`config.mk`:
```
export PLATFORM = ihp-sg13g2
export DESIGN_NAME = tuner_controller_flat
export DESIGN_NICKNAME = d
export VERILOG_FILES = /design/src/rtl/tuner_controller_if.sv /design/src/rtl/tuner_controller.sv /design/src/flat_wrapper.sv
export SDC_FILE = /design/constraint.sdc
export NUM_CORES = 1
export LEC_CHECK = 0
export BUFFER_PORTS_ARGS = -buffer_cell sg13g2_buf_2
export CORE_ASPECT_RATIO = 0.7
export CORE_MARGIN = 24
export CORE_UTILIZATION = 25
export CTS_CLUSTER_DIAMETER = 60
export CTS_CLUSTER_SIZE = 7
export DETAILED_ROUTE_END_ITERATION = 16
export PLACE_DENSITY_LB_ADDON = 0.05
export SLEW_MARGIN = 20
export SYNTH_ARGS = -nofsm -noshare
export SYNTH_HDL_FRONTEND = slang
export SYNTH_SLANG_ARGS = --single-unit
```
`constraint.sdc`:
```
create_clock -name i_clk -period 3.1 [get_ports i_clk]
set_clock_uncertainty 0.1 [all_clocks]
set_input_delay 0.62 -clock i_clk [delete_from_list [all_inputs] [get_ports i_clk]]
set_output_delay 0.62 -clock i_clk [all_outputs]
set_load 0.01 [all_outputs]
```
`src/rtl/tuner_controller_if.sv`:
```
// Command channel of the tuner controller: valid/ready handshake plus opcode and SET target.
interface tuner_controller_if;
   logic       cmd_valid;
   logic       cmd_ready;
   logic [1:0] cmd_op;
   logic [7:0] cmd_ch;

   // Issues commands and observes ready.
   modport master (
      output cmd_valid,
      output cmd_op,
      output cmd_ch,
      input  cmd_ready
   );

   // Accepts commands and drives ready.
   modport slave (
      input  cmd_valid,
      input  cmd_op,
      input  cmd_ch,
      output cmd_ready
   );
endinterface

```
`src/rtl/tuner_controller.sv`:
```
// Tuner controller: converts channel commands into the DDS phase constant K, mutes audio while the
// receive chain settles, then averages a signal-level metric to decide lock. SEEK keeps stepping
// upward until the averaged level reaches the threshold or every channel has been tried once.
module tuner_controller #(
   parameter int unsigned             width_dds = 32,
   parameter int unsigned             channels  = 205,
   parameter logic [width_dds-1:0]    K_min     = width_dds'(375809638),
   parameter logic [width_dds-1:0]    K_step    = width_dds'(429497),
   parameter int unsigned             settle    = 4096,
   parameter int unsigned             meas_log2 = 8
) (
   input  logic                 i_clk,
   input  logic                 i_reset,
   tuner_controller_if.slave    cmd_bus,
   input  logic [15:0]          i_level,
   input  logic [15:0]          i_level_threshold,
   output logic [width_dds-1:0] o_k,
   output logic [7:0]           o_channel,
   output logic                 o_mute,
   output logic                 o_busy,
   output logic                 o_locked
);

   localparam int unsigned SumW     = 16 + meas_log2;
   localparam int unsigned SettleW  = $clog2(settle + 1);
   localparam int unsigned StepsW   = $clog2(channels + 1);
   localparam int unsigned MeasCntW = meas_log2 + 1;

   localparam logic [7:0] ChLast = 8'(channels - 1);
   // K of the top channel, used when DOWN wraps from channel 0.
   localparam logic [width_dds-1:0] KTop = K_min + K_step * width_dds'(channels - 1);

   localparam logic [1:0] OpSet  = 2'b00;
   localparam logic [1:0] OpUp   = 2'b01;
   localparam logic [1:0] OpDown = 2'b10;
   localparam logic [1:0] OpSeek = 2'b11;

   typedef enum logic [2:0] {
      StIdle,
      StCalc,
      StStep,
      StSettle,
      StMeasure
   } state_t;

   // Registered state.
   state_t                 r_state;
   logic [width_dds-1:0]   r_k;
   logic [7:0]             r_channel;
   logic                   r_locked;
   logic [1:0]             r_op;
   logic [7:0]             r_target;
   logic [width_dds-1:0]   r_acc;
   logic [7:0]             r_calc_cnt;
   logic [SettleW-1:0]     r_settle_cnt;
   logic [MeasCntW-1:0]    r_meas_cnt;
   logic [SumW-1:0]        r_sum;
   logic [StepsW-1:0]      r_steps;

   // Next-state values.
   state_t                 w_state;
   logic [width_dds-1:0]   w_k;
   logic [7:0]             w_channel;
   logic                   w_locked;
   logic [1:0]             w_op;
   logic [7:0]             w_target;
   logic [width_dds-1:0]   w_acc;
   logic [7:0]             w_calc_cnt;
   logic [SettleW-1:0]     w_settle_cnt;
   logic [MeasCntW-1:0]    w_meas_cnt;
   logic [SumW-1:0]        w_sum;
   logic [StepsW-1:0]      w_steps;

   logic [15:0]            w_avg;
   logic                   w_hit;

   // Truncating average over the 2**meas_log2 window; sum is wide enough that it cannot overflow.
   assign w_avg = r_sum[SumW-1:meas_log2];
   assign w_hit = (w_avg >= i_level_threshold);

   // Next-state and datapath update for the sequencing FSM.
   always_comb begin
      w_state      = r_state;
      w_k          = r_k;
      w_channel    = r_channel;
      w_locked     = r_locked;
      w_op         = r_op;
      w_target     = r_target;
      w_acc        = r_acc;
      w_calc_cnt   = r_calc_cnt;
      w_settle_cnt = r_settle_cnt;
      w_meas_cnt   = r_meas_cnt;
      w_sum        = r_sum;
      w_steps      = r_steps;

      unique case (r_state)
         StIdle: begin
            if (cmd_bus.cmd_valid) begin
               w_locked = 1'b0;
               w_op     = cmd_bus.cmd_op;
               w_steps  = '0;
               if (cmd_bus.cmd_op == OpSet) begin
                  w_target   = (cmd_bus.cmd_ch > ChLast) ? ChLast : cmd_bus.cmd_ch;
                  w_acc      = K_min;
                  w_calc_cnt = 8'd0;
                  w_state    = StCalc;
               end else begin
                  w_state = StStep;
               end
            end
         end

         // Serial multiply: one K_step addition per cycle until the target is reached.
         StCalc: begin
            if (r_calc_cnt == r_target) begin
               w_k          = r_acc;
               w_channel    = r_target;
               w_settle_cnt = '0;
               w_state      = StSettle;
            end else begin
               w_acc      = r_acc + K_step;
               w_calc_cnt = r_calc_cnt + 8'd1;
            end
         end

         // SEEK always steps upward; only an explicit DOWN goes the other way.
         StStep: begin
            if (r_op == OpDown) begin
               if (r_channel == 8'd0) begin
                  w_channel = ChLast;
                  w_k       = KTop;
               end else begin
                  w_channel = r_channel - 8'd1;
                  w_k       = r_k - K_step;
               end
            end else begin
               if (r_channel == ChLast) begin
                  w_channel = 8'd0;
                  w_k       = K_min;
               end else begin
                  w_channel = r_channel + 8'd1;
                  w_k       = r_k + K_step;
               end
            end
            w_settle_cnt = '0;
            w_state      = StSettle;
         end

         StSettle: begin
            if (r_settle_cnt == SettleW'(settle - 1)) begin
               w_sum      = '0;
               w_meas_cnt = '0;
               w_state    = StMeasure;
            end else begin
               w_settle_cnt = r_settle_cnt + SettleW'(1);
            end
         end

         // Accumulate while the counter MSB is clear, then spend one cycle on the decision so the
         // compare sees the registered sum including the final sample.
         StMeasure: begin
            if (!r_meas_cnt[meas_log2]) begin
               w_sum      = r_sum + SumW'(i_level);
               w_meas_cnt = r_meas_cnt + MeasCntW'(1);
            end else if (r_op == OpSeek) begin
               if (w_hit) begin
                  w_locked = 1'b1;
                  w_state  = StIdle;
               end else begin
                  w_steps = r_steps + StepsW'(1);
                  // A full wrap lands back on the starting channel.
                  if (w_steps == StepsW'(channels)) begin
                     w_locked = 1'b0;
                     w_state  = StIdle;
                  end else begin
                     w_state = StStep;
                  end
               end
            end else begin
               w_locked = w_hit;
               w_state  = StIdle;
            end
         end

         default: begin
            w_state = StIdle;
         end
      endcase
   end

   // State register with synchronous reset.
   always_ff @(posedge i_clk) begin
      if (i_reset) begin
         r_state      <= StIdle;
         r_k          <= K_min;
         r_channel    <= 8'd0;
         r_locked     <= 1'b0;
         r_op         <= OpSet;
         r_target     <= 8'd0;
         r_acc        <= K_min;
         r_calc_cnt   <= 8'd0;
         r_settle_cnt <= '0;
         r_meas_cnt   <= '0;
         r_sum        <= '0;
         r_steps      <= '0;
      end else begin
         r_state      <= w_state;
         r_k          <= w_k;
         r_channel    <= w_channel;
         r_locked     <= w_locked;
         r_op         <= w_op;
         r_target     <= w_target;
         r_acc        <= w_acc;
         r_calc_cnt   <= w_calc_cnt;
         r_settle_cnt <= w_settle_cnt;
         r_meas_cnt   <= w_meas_cnt;
         r_sum        <= w_sum;
         r_steps      <= w_steps;
      end
   end

   // Outputs decode directly from registered state; mute lifts only in IDLE after a lock.
   assign cmd_bus.cmd_ready = (r_state == StIdle);
   assign o_busy            = (r_state != StIdle);
   assign o_mute            = (r_state != StIdle) | ~r_locked;
   assign o_locked          = r_locked;
   assign o_k               = r_k;
   assign o_channel         = r_channel;

endmodule
```
`src/flat_wrapper.sv`:
```
// flat-port wrapper written by rule: the top's interface ports become plain ports
module tuner_controller_flat 
#(
   parameter int unsigned             width_dds = 32,
   parameter int unsigned             channels  = 205,
   parameter logic [width_dds-1:0]    K_min     = width_dds'(375809638),
   parameter logic [width_dds-1:0]    K_step    = width_dds'(429497),
   parameter int unsigned             settle    = 4096,
   parameter int unsigned             meas_log2 = 8
)
  (i_clk, i_reset, i_level, i_level_threshold, o_k, o_channel, o_mute, o_busy, o_locked, cmd_bus_cmd_valid, cmd_bus_cmd_op, cmd_bus_cmd_ch, cmd_bus_cmd_ready);
  tuner_controller_if cmd_bus_i ();
  input  logic i_clk;
  input  logic i_reset;
  input  logic [15:0] i_level;
  input  logic [15:0] i_level_threshold;
  output logic [width_dds-1:0] o_k;
  output logic [7:0] o_channel;
  output logic o_mute;
  output logic o_busy;
  output logic o_locked;
  input wire logic [$bits(cmd_bus_i.cmd_valid)-1:0] cmd_bus_cmd_valid;
  input wire logic [$bits(cmd_bus_i.cmd_op)-1:0] cmd_bus_cmd_op;
  input wire logic [$bits(cmd_bus_i.cmd_ch)-1:0] cmd_bus_cmd_ch;
  output wire logic [$bits(cmd_bus_i.cmd_ready)-1:0] cmd_bus_cmd_ready;
  assign cmd_bus_i.cmd_valid = cmd_bus_cmd_valid;
  assign cmd_bus_i.cmd_op = cmd_bus_cmd_op;
  assign cmd_bus_i.cmd_ch = cmd_bus_cmd_ch;
  assign cmd_bus_cmd_ready = cmd_bus_i.cmd_ready;
  tuner_controller #(.width_dds(width_dds), .channels(channels), .K_min(K_min), .K_step(K_step), .settle(settle), .meas_log2(meas_log2)) u_core (.i_clk(i_clk), .i_reset(i_reset), .cmd_bus(cmd_bus_i), .i_level(i_level), .i_level_threshold(i_level_threshold), .o_k(o_k), .o_channel(o_channel), .o_mute(o_mute), .o_busy(o_busy), .o_locked(o_locked));
endmodule
```
==> results.ini, run 1 <==
[grt]
grt_pass1_vias=11400
antenna_found_initial=0
grtUsagemetal3_pct=12.9
grt_usage_pct=6.66
use_metal4_pct=0.0459
overflow=0
busiest_layer=Metal2
grt_pass1_wl_microns=83600
grt_max_degree=17
use_metal2_pct=13.7

[timing]
setup_viol=0
min_period_ns=2.38
finalHoldViolCount=0
grt_setup_unrepaired=no
report.final.slew_viol_count=0
drv_fanout=1
tightestPinTransition_ns=0.485
fin_setup_tns_ns=0
maxSlewHeadroom_pct=80.7
worst_slack_ns=0.718
finalCritPeriodShare_pct=76.9
clock.fmax_ghz=0.420

[cts]
root_buffer=buf_16
cts_hold_buf=0
cts_tree=built
ctsHtreeMaxLevel=5
clk_latency_ns=0.30
post_cts_resized=0
clock_path_buffers=3
clk_pin_slew_ns=0.02
clock_sinks=148
post-cts-setup-buffer-count=0
numCtsBuffers=49

[place]
place_area_sq_um=21500
gp_congestion=0.444
dp_hpwl_microns=44800
portBuffers=88
dp_slack_ns=0.700

[power_and_ir_drop]
seq_power_share_pct=40.4
power_leakage_nw=3560
power_switching_mw=1.55
cell_internal_pwr_mw=5.28
clkPwrFrac_pct=46.4
combinationalPowerShare_pct=13.2
p_per_area_nw_per_um2=287
power_mw=6.84
peakVddDrop_mv=4.84
p_sw_share_pct=22.7

[worst_hold_path]
hp-class=reg2reg

[logic_synthesis]
synth_top_area_share_pct=36.1
yosysMostFrequentCell=nor2_1
yosysSeqAreaShare_pct=36.1
ys.flop_type=dfrbpq_1
netlist_area_sq_um=20100
synth_seq_cells=148
avgSynthCellArea_sq_um=13.3
synth_common_cells=nor2_1, o21ai_1, dfrbpq_1
synth_top_area_cell=dfrbpq_1
ys.warnings.count=1
ys_types=40
ys_top_cells_by_area=dfrbpq_1, o21ai_1, nor2_1
postSynthCellCount=1510

[critical_path]
crit_fanout=8
start_kind=flop
worstSetupPathType=reg2reg
endpoint_kind=flop
cp.arrival_ns=2.45
cp_data_required_time_ns=3.16

[floorplan]
core_sq_um=79400
dieArea_sq_um=110000
pin_count=89
num_tap_cells=0
die_w_microns=387
die_h_microns=285
row_count=62
start_util_pct=25.3

[drt]
vias_per_cell=6.12
drc_errors=0
drt_wl_total_microns=56400
vias=10800
wl_per_cell_microns=31.8
drtIter0Drc=500
drt.antenna.violating_nets=0
dr.pass1.iters=4

[outcome]
violations=fanout limit
outcome=finished, violations left

[flow_run]
cap_violations=0

[cells_and_area]
area_growth_pct=18.5
antennaDiodeCount=0
final_nets=1807
stdcell_area_sq_um=23800
drive_gt1_share_pct=9.03

-- through the flow --
step | util [%] | instances | hold WS [ns]
floorplan | - | 1657 | 0.180
CTS | 30.0 | 1772 | 0.202
finish | 30.0 | 1772 | 0.205
global placement | 27.1 | 1711 | 0.209
global route | 30.0 | 1772 | 0.219
detailed placement | 27.1 | 1711 | 0.196
-- state kept, by name, indices dropped and copies added, names as in the netlist --
register / flops
u_core.r_sum: 24
u_core.r_settle_cnt: 13
u_core.o_locked: 1
u_core.r_op: 2
u_core.o_channel: 8
u_core.r_steps: 8
u_core.r_state: 3
u_core.r_meas_cnt: 9
u_core.r_acc: 32
u_core.o_k: 32
u_core.r_calc_cnt: 8
u_core.r_target: 8
-- final cells by class --
| cell class | instances | area, sq um |
|---|---|---|
| tie | 148 | 1070 |
| clock buffer | 49 | 2220 |
| fill | 5488 | 55600 |
| multi-input combinational | 1150 | 11200 |
| inverter | 67 | 370 |
| clock inverter | 12 | 65.3 |
| sequential | 148 | 7250 |
| timing repair buffer | 198 | 1600 |
-- critical path: stages, from the launching register on --
cell	delay, ns
dfrbpq_1	0.23
inv_1	0.16
or3_1	0.27
a21oi_1	0.35
buf_1	0.26
nor2_2	0.13
buf_1	0.20
nor3_1	0.22
nor2b_1	0.17
xnor2_1	0.10
nand2_1	0.06
-- placed cells by master, fill, tap and decap left out, types with 16 or more instances in the layout --
cell,count
a21o_1,35
a21oi_1,141
a221oi_1,32
a22oi_1,37
and2_1,32
and3_1,16
buf_1,110
buf_16,49
buf_2,88
dfrbpq_1,148
inv_1,78
nand2_1,125
nand2b_1,34
nand3_1,57
nand4_1,36
nor2_1,180
nor2b_1,27
nor3_1,67
nor4_1,35
o21ai_1,156
or2_1,22
tiehi,148
xnor2_1,25
xor2_1,25
-- power by group through the flow --
stage                     Sequential, mW  Clock (mW)  Combinational [mW]
after floorplan                     2.73           0               0.629
after global placement              2.79           0               0.912
after detailed placement            2.78           0               0.905
after CTS                           2.77        3.23               0.909
after global routing                2.78        3.33                1.01
final                               2.77        3.17               0.902
-- logic make-up (layout without fill, tap and decap cells) --
| logic type | after synthesis | count (layout) | synth area share (%) |
|---|---|---|---|
| AND/OR/NAND/NOR | 680 | 680 | 30.2 |
| AO/OA/AOI/OAI | 404 | 404 | 20.1 |
| buffers and inverters | 211 | 326 | 7.97 |
| flip-flops | 148 | 148 | 36.1 |
| XOR/XNOR | 50 | 50 | 3.61 |
| multiplexers | 16 | 16 | 2.04 |
| other | 1 | 148 | 0.0361 |
-- final timing paths --
kind,end,slack (ns),cells after the start,from
worst max-delay path,u_core.r_acc[5]$_SDFFE_PP1P_,0.72,10,u_core.r_state[0]$_SDFFE_PP0P_
worst min register to register,u_core.r_settle_cnt[6]$_SDFFE_PP0P_,0.21,2,u_core.r_settle_cnt[6]$_SDFFE_PP0P_
worst min-delay path,u_core.r_settle_cnt[6]$_SDFFE_PP0P_,0.21,2,u_core.r_settle_cnt[6]$_SDFFE_PP0P_
worst max register to register,u_core.r_acc[5]$_SDFFE_PP1P_,0.72,10,u_core.r_state[0]$_SDFFE_PP0P_
-- routing by layer --
| metal | wire [microns] | part of all wire, % | vias to the layer above |
|---|---|---|---|
| Metal3 | 29500 | 52 | 83 |
| Metal5 | 0 | 0 | - |
| Metal4 | 490 | 0.87 | 0 |
| Metal1 | - | - | 5759 |
| Metal2 | 26400 | 47 | 4997 |
Power figures use the tool's default switching activity.
==> run 2, diff against run 1 <==
==> constraint.sdc (replaced) <==
create_clock -name i_clk -period 2 [get_ports i_clk]
set_clock_uncertainty 0.1 [all_clocks]
set_input_delay 0.4 -clock i_clk [delete_from_list [all_inputs] [get_ports i_clk]]
set_output_delay 0.4 -clock i_clk [all_outputs]
set_load 0.01 [all_outputs]
==> results.ini, run 2 (same netlist as run 1, synthesis figures left out) <==
[outcome]
outcome=finished, violations left
violations=fanout limit

[timing]
grt_setup_unrepaired=yes
setup_viol=0  ; unchanged
fin_setup_tns_ns=0  ; unchanged
drv_fanout=1  ; unchanged
tightestPinTransition_ns=0.436  ; -0.0483 ns
clock.fmax_ghz=0.536  ; +28%
whs_ns=0.205  ; +0.000221 ns
min_period_ns=1.86  ; -0.518 ns
finalCritPeriodShare_pct=93.2  ; +16 points
finalHoldViolCount=0  ; unchanged
maxSlewHeadroom_pct=82.6  ; +1.9 points
report.final.slew_viol_count=0  ; unchanged

[worst_hold_path]
worstHoldPathCells=2  ; unchanged
hp-class=reg2reg
hp-start=u_core.r_acc[11]$_SDFFE_PP0P_
min_to=u_core.r_acc[11]$_SDFFE_PP0P_

[place]
dpl.cell_count=1830  ; +7.0%
dp_hpwl_microns=46600  ; +4.0%
portBuffers=88  ; unchanged
gp_congestion=0.443  ; -0.16%

[power_and_ir_drop]
combinationalPowerShare_pct=14.8  ; +1.6 points
power_leakage_nw=3490  ; -1.8%
p_per_area_nw_per_um2=430  ; +50%
power_switching_mw=2.48  ; +60%
p_sw_share_pct=22.9  ; +0.25 points
clkPwrFrac_pct=45.8  ; -0.6 points
seq_power_share_pct=39.4  ; -1.0 points
peakVddDrop_mv=10.1  ; +110%
cell_internal_pwr_mw=8.32  ; +57%

[critical_path]
timing.critical_path.buf_inv=2  ; -1
cp.arrival_ns=1.90  ; -0.55 ns
cpMostUsedCell=nor4_2
crit_fanout=5  ; -3
start_kind=flop
worstSetupPathType=reg2reg
cp_data_required_time_ns=2.04  ; -1.12 ns
endpoint_kind=flop
path_cells=buf_2, or3_1, nor4_2, nor4_2, buf_2, or4_1, and2_1, o21ai_1, a21o_1, a21oi_1, nor4_2
worst_path_largest_cell_delay_ns=0.23  ; -0.12 ns
rr_endpoint=u_core.o_k[20]$_SDFFE_PP0P_
rr_worst_depth=11  ; +1
cp_top_family=simple AND/OR/NAND/NOR gates
slowest_stage=or4_1
r2r-start=u_core.o_k[7]$_SDFFE_PP0P_
r2r_slack_ns=0.14  ; -0.58 ns

[drt]
vias_per_cell=5.99  ; -2.1%
wl_metal4_microns=654  ; +33%
vias=11300  ; +4.6%
wl_per_cell_microns=30.5  ; -4.2%
dr_wl_metal3_microns=30300  ; +2.6%
dr.pass1.iters=4  ; unchanged
drt_wl_total_microns=57800  ; +2.4%
drt.antenna.violating_nets=0  ; unchanged
drc_errors=0  ; unchanged
drtIter0Drc=481  ; -3.8%
drt-metal2-wl_microns=26800  ; +1.6%

[floorplan]
pin_count=89  ; unchanged
row_count=62  ; unchanged
num_tap_cells=0  ; unchanged
start_util_pct=25.3  ; unchanged
dieArea_sq_um=110000  ; unchanged
die_w_microns=387  ; unchanged
die_h_microns=285  ; unchanged
core_sq_um=79400  ; unchanged

[cts]
ctsHtreeMaxLevel=5  ; unchanged
clk_pin_slew_ns=0.02  ; about the same
clock_sinks=148  ; unchanged
clk_latency_ns=0.30  ; about the same
cts_tree=built
root_buffer=buf_16
numCtsBuffers=49  ; unchanged
clock_path_buffers=3  ; unchanged

[grt]
grt_pass1_wl_microns=86800  ; +3.9%
grt_pass1_vias=12000  ; +5.6%
grt_max_degree=17  ; unchanged
antenna_found_initial=0  ; unchanged
overflow=0  ; unchanged
grt_usage_pct=6.88  ; +0.21 points

[cells_and_area]
final_nets=1929  ; +6.8%
final_cells=1894  ; +6.9%
area_growth_pct=24.7
mostFrequentLayoutCell=buf_1
mostFrequentLayoutCells=buf_1, nor2_1, o21ai_1
antennaDiodeCount=0  ; unchanged
final_util_pct=31.6  ; +1.6 points
drive_gt1_share_pct=11.7  ; +2.7 points

[flow_run]
cap_violations=0  ; unchanged

run 2: cell count changes in the layout (fill, tap and decap cells not counted), sizes merged:
cell / previous run / this run
buf: 247 / 369
run 2: how the worst max path moves through the flow:
stage / from / slack [ns] / depth (start not counted) / endpoint
3_5_place_dp: i_level[4] / -0.09 / 11 / u_core.r_sum[11]$_SDFFE_PP0P_
5_1_grt: u_core.o_k[7]$_SDFFE_PP0P_ / -0.01 / 11 / u_core.o_k[20]$_SDFFE_PP0P_
6_report: u_core.o_k[7]$_SDFFE_PP0P_ / 0.14 / 11 / u_core.o_k[20]$_SDFFE_PP0P_
2_1_floorplan: i_level[8] / 0.15 / 11 / u_core.r_sum[12]$_SDFFE_PP0P_
3_3_place_gp: i_level[4] / -0.03 / 10 / u_core.r_sum[12]$_SDFFE_PP0P_
4_1_cts: u_core.o_k[7]$_SDFFE_PP0P_ / 0.04 / 10 / u_core.o_k[20]$_SDFFE_PP0P_
run 2: per-layer routing:
metal	vias to the layer above	global-route usage, %	part of all wire [%]
Metal1	5997	-	-
Metal5	-	0	0
Metal2	5232	14.3	46
Metal4	0	0	1.1
Metal3	111	13.2	52
run 2: cell type report:
cell class	instances	area, sq um
Clock buffer	49	2220
Clock inverter	12	65.3
Fill cell	5444	54300
Inverter	67	370
Multi-Input combinational cell	1150	11300
Sequential cell	148	7250
Tie cell	148	1070
Timing Repair Buffer	320	2800
run 2: what timing repair did:
item / CTS / global route
gates resized for setup: 0 / 14
endpoints found under the setup margin: 0 / 32
endpoints found under the hold margin: 0 / 0
hold buffers: 0 / 0
setup buffers: 0 / 3
run 2: worst min-delay path: stages, from the launching register on:
cell      delay, ns
dfrbpq_1       0.18
nand2_1        0.04
a21oi_1        0.05
run 2: power groups by stage:
stage          combinational, mW  sequential (mW)  clock (mW)
2_1_floorplan              0.975             4.24           0
3_3_place_gp                1.61             4.29           0
3_5_place_dp                1.59             4.29           0
5_1_grt                     1.79             4.28        5.17
4_1_cts                     1.60             4.26        5.01
6_report                    1.60             4.25        4.95
run 2: stage by stage:
| step | total power [mW] | cell area, sq um | worst slack (ns) |
|---|---|---|---|
| after floorplan | 5.21 | 21200 | 0.147 |
| after global placement | 5.90 | 22700 | -0.0347 |
| after detailed placement | 5.88 | 22700 | -0.0851 |
| after CTS | 10.9 | 25000 | 0.0406 |
| after global routing | 11.2 | 25100 | -0.0123 |
| final | 10.8 | 25100 | 0.136 |
==> run 3, diff against run 2 <==
--- a/config.mk
+++ b/config.mk
@@ -12,7 +12,6 @@
 export CTS_CLUSTER_DIAMETER = 60
 export CTS_CLUSTER_SIZE = 7
 export DETAILED_ROUTE_END_ITERATION = 16
-export PLACE_DENSITY_LB_ADDON = 0.05
 export SLEW_MARGIN = 20
 export SYNTH_ARGS = -nofsm -noshare
 export SYNTH_HDL_FRONTEND = slang
==> results.ini, run 3 (same netlist as run 1, synthesis figures left out) <==
[drt]
vias=11600  ; +2.7%
dr.pass1.iters=5  ; +1
drc_errors=0  ; unchanged
drtIter0Drc=721  ; +50%
wl_per_cell_microns=27.7  ; -9.4%
vias_per_cell=6.29  ; +5.1%
drt.antenna.violating_nets=0  ; unchanged
drt_wl_total_microns=51200  ; -11%

[power_and_ir_drop]
p_sw_share_pct=22.3  ; -0.60 points
p_per_area_nw_per_um2=432  ; +0.28%
power_leakage_nw=3540  ; +1.4%
cell_internal_pwr_mw=8.25  ; -0.77%
power_switching_mw=2.37  ; -4.1%
seq_power_share_pct=40.0  ; +0.6 points
clkPwrFrac_pct=46.0  ; +0.2 points
peakVddDrop_mv=20.4  ; +100%
combinationalPowerShare_pct=14.0  ; -0.8 points
power_mw=10.6  ; -1.5%

[timing]
finalHoldViolCount=0  ; unchanged
maxSlewHeadroom_pct=80.3  ; -2.3 points
clock.fmax_ghz=0.525  ; -2.1%
drv_fanout=1  ; unchanged
finalCritPeriodShare_pct=95.2  ; +2.0 points
tightestPinTransition_ns=0.494  ; +0.0572 ns
fin_setup_tns_ns=0  ; unchanged
setup_viol=0  ; unchanged
report.final.slew_viol_count=0  ; unchanged
min_period_ns=1.90  ; +0.0399 ns

[critical_path]
crit_fanout=5  ; unchanged
r2r_slack_ns=0.1  ; -0.04 ns
worstSetupPathType=reg2reg
cp_data_required_time_ns=2.05  ; about the same
endpoint_kind=flop
start_kind=flop
rr_endpoint=u_core.o_k[27]$_SDFFE_PP0P_
rr_worst_depth=11  ; unchanged
r2r-start=u_core.o_k[8]$_SDFFE_PP0P_
cp.arrival_ns=1.95  ; +0.05 ns

[cts]
ctsHtreeMaxLevel=5  ; unchanged
clock_path_buffers=3  ; unchanged
numCtsBuffers=49  ; unchanged
clk_latency_ns=0.29  ; about the same
root_buffer=buf_16
clock_sinks=148  ; unchanged
clk_pin_slew_ns=0.02  ; about the same
cts_tree=built

[cells_and_area]
final_nets=1886  ; -2.2%
mostFrequentLayoutCells=nor2_1, buf_1, o21ai_1
n_fill_cell=5327  ; -2.1%
antennaDiodeCount=0  ; unchanged
regArea_sq_um=7250  ; about the same
area_growth_pct=22.5
multiInputGateArea_sq_um=11300  ; +0.18%
drive_gt1_share_pct=11.0  ; -0.70 points
mostFrequentLayoutCell=nor2_1

[grt]
grt_max_degree=17  ; unchanged
antenna_found_initial=0  ; unchanged
grt_usage_pct=5.97  ; -0.91 points
grt_pass1_wl_microns=78700  ; -9.3%
overflow=0  ; unchanged
grt_pass1_vias=11500  ; -4.1%

[floorplan]
dieArea_sq_um=110000  ; unchanged
row_count=62  ; unchanged
core_sq_um=79400  ; unchanged
die_w_microns=387  ; unchanged
die_h_microns=285  ; unchanged
num_tap_cells=0  ; unchanged
pin_count=89  ; unchanged
start_util_pct=25.3  ; unchanged

[outcome]
violations=fanout limit
outcome=finished, violations left

[flow_run]
cap_violations=0  ; unchanged

[worst_hold_path]
min_to=u_core.r_acc[26]$_SDFFE_PP1P_
hp-start=u_core.r_acc[26]$_SDFFE_PP1P_
worstHoldPathCells=2  ; unchanged
hp-class=reg2reg

[place]
portBuffers=88  ; unchanged
gp_congestion=0.449  ; +1.2%
dp_hpwl_microns=40200  ; -14%

[run 3: changes by cell type in the layout (fill, tap and decap cells not counted), moves of 2 or more]
cell,change
buf_1,-21
buf_2,-12
buf_8,-8
a21oi_1,-2
a21oi_2,+2
buf_4,-2
[run 3: timing repair]
action,4_1_cts,5_1_grt
resized for setup,0,16
hold buffers,0,0
setup buffers,0,6
setup endpoints to repair,0,21
[run 3: power groups by stage]
stage | logic (mW) | clock network [mW] | registers [mW]
after floorplan | 0.975 | 0 | 4.24
after global routing | 1.64 | 5.07 | 4.27
after global placement | 1.42 | 0 | 4.28
after detailed placement | 1.45 | 0 | 4.28
final | 1.49 | 4.89 | 4.26
after CTS | 1.46 | 4.94 | 4.25
[run 3: how the worst max path moves through the flow]
| stage | startpoint | end | depth (start not counted) |
|---|---|---|---|
| floorplan | i_level[8] | u_core.r_sum[12]$_SDFFE_PP0P_ | 11 |
| global placement | i_level[3] | u_core.r_sum[11]$_SDFFE_PP0P_ | 11 |
| detailed placement | i_level[3] | u_core.r_sum[12]$_SDFFE_PP0P_ | 10 |
| CTS | u_core.r_state[2]$_SDFFE_PP0P_ | u_core.o_channel[0]$_SDFFE_PP0P_ | 7 |
| global route | u_core.o_k[8]$_SDFFE_PP0P_ | u_core.o_k[27]$_SDFFE_PP0P_ | 11 |
| finish | u_core.o_k[8]$_SDFFE_PP0P_ | u_core.o_k[27]$_SDFFE_PP0P_ | 11 |
[run 3: layout make-up]
type                            instances  area share, %
Inverter                               67           1.50
Clock inverter                         12          0.265
Sequential cell                       148           29.5
Timing Repair Buffer                  277           9.41
Clock buffer                           49           9.03
Multi-Input combinational cell       1150           46.0
Tie cell                              148           4.36
[run 3: per-stage QoR]
step | worst slack, ns | utilization, % | area [sq um] | hold WS, ns | std cells
after global placement | 0.0129 | 28.0 | 22200 | 0.199 | 1784
final | 0.0960 | 31.0 | 24600 | 0.205 | 1851
after CTS | 0.0563 | 30.8 | 24500 | 0.159 | 1845
after floorplan | 0.147 | - | 21200 | 0.180 | 1657
after detailed placement | -0.0439 | 28.0 | 22200 | 0.199 | 1784
after global routing | -0.0492 | 31.0 | 24600 | 0.186 | 1851
[run 3: worst max-delay path, cell delays in order, from the launching register on]
cell and delay [ns]:
dfrbpq_1 0.20, or3_1 0.17, nor4_2 0.20, nor4_2 0.09, buf_2 0.11, nor4_2 0.22, buf_1 0.13, nor3_2 0.07
o21ai_1 0.12, nor2b_2 0.15, o21ai_1 0.07, a221oi_1 0.13
[run 3: layer usage]
layer | share of wire [%] | GRT usage [%] | vias to the layer above | routed length [microns]
Metal1 | - | - | 5923 | -
Metal4 | 3.1 | 0.0574 | 4 | 1600
Metal3 | 45 | 9.87 | 302 | 23300
Metal5 | 0.043 | 0 | - | 22
Metal2 | 51 | 14.4 | 5418 | 26300
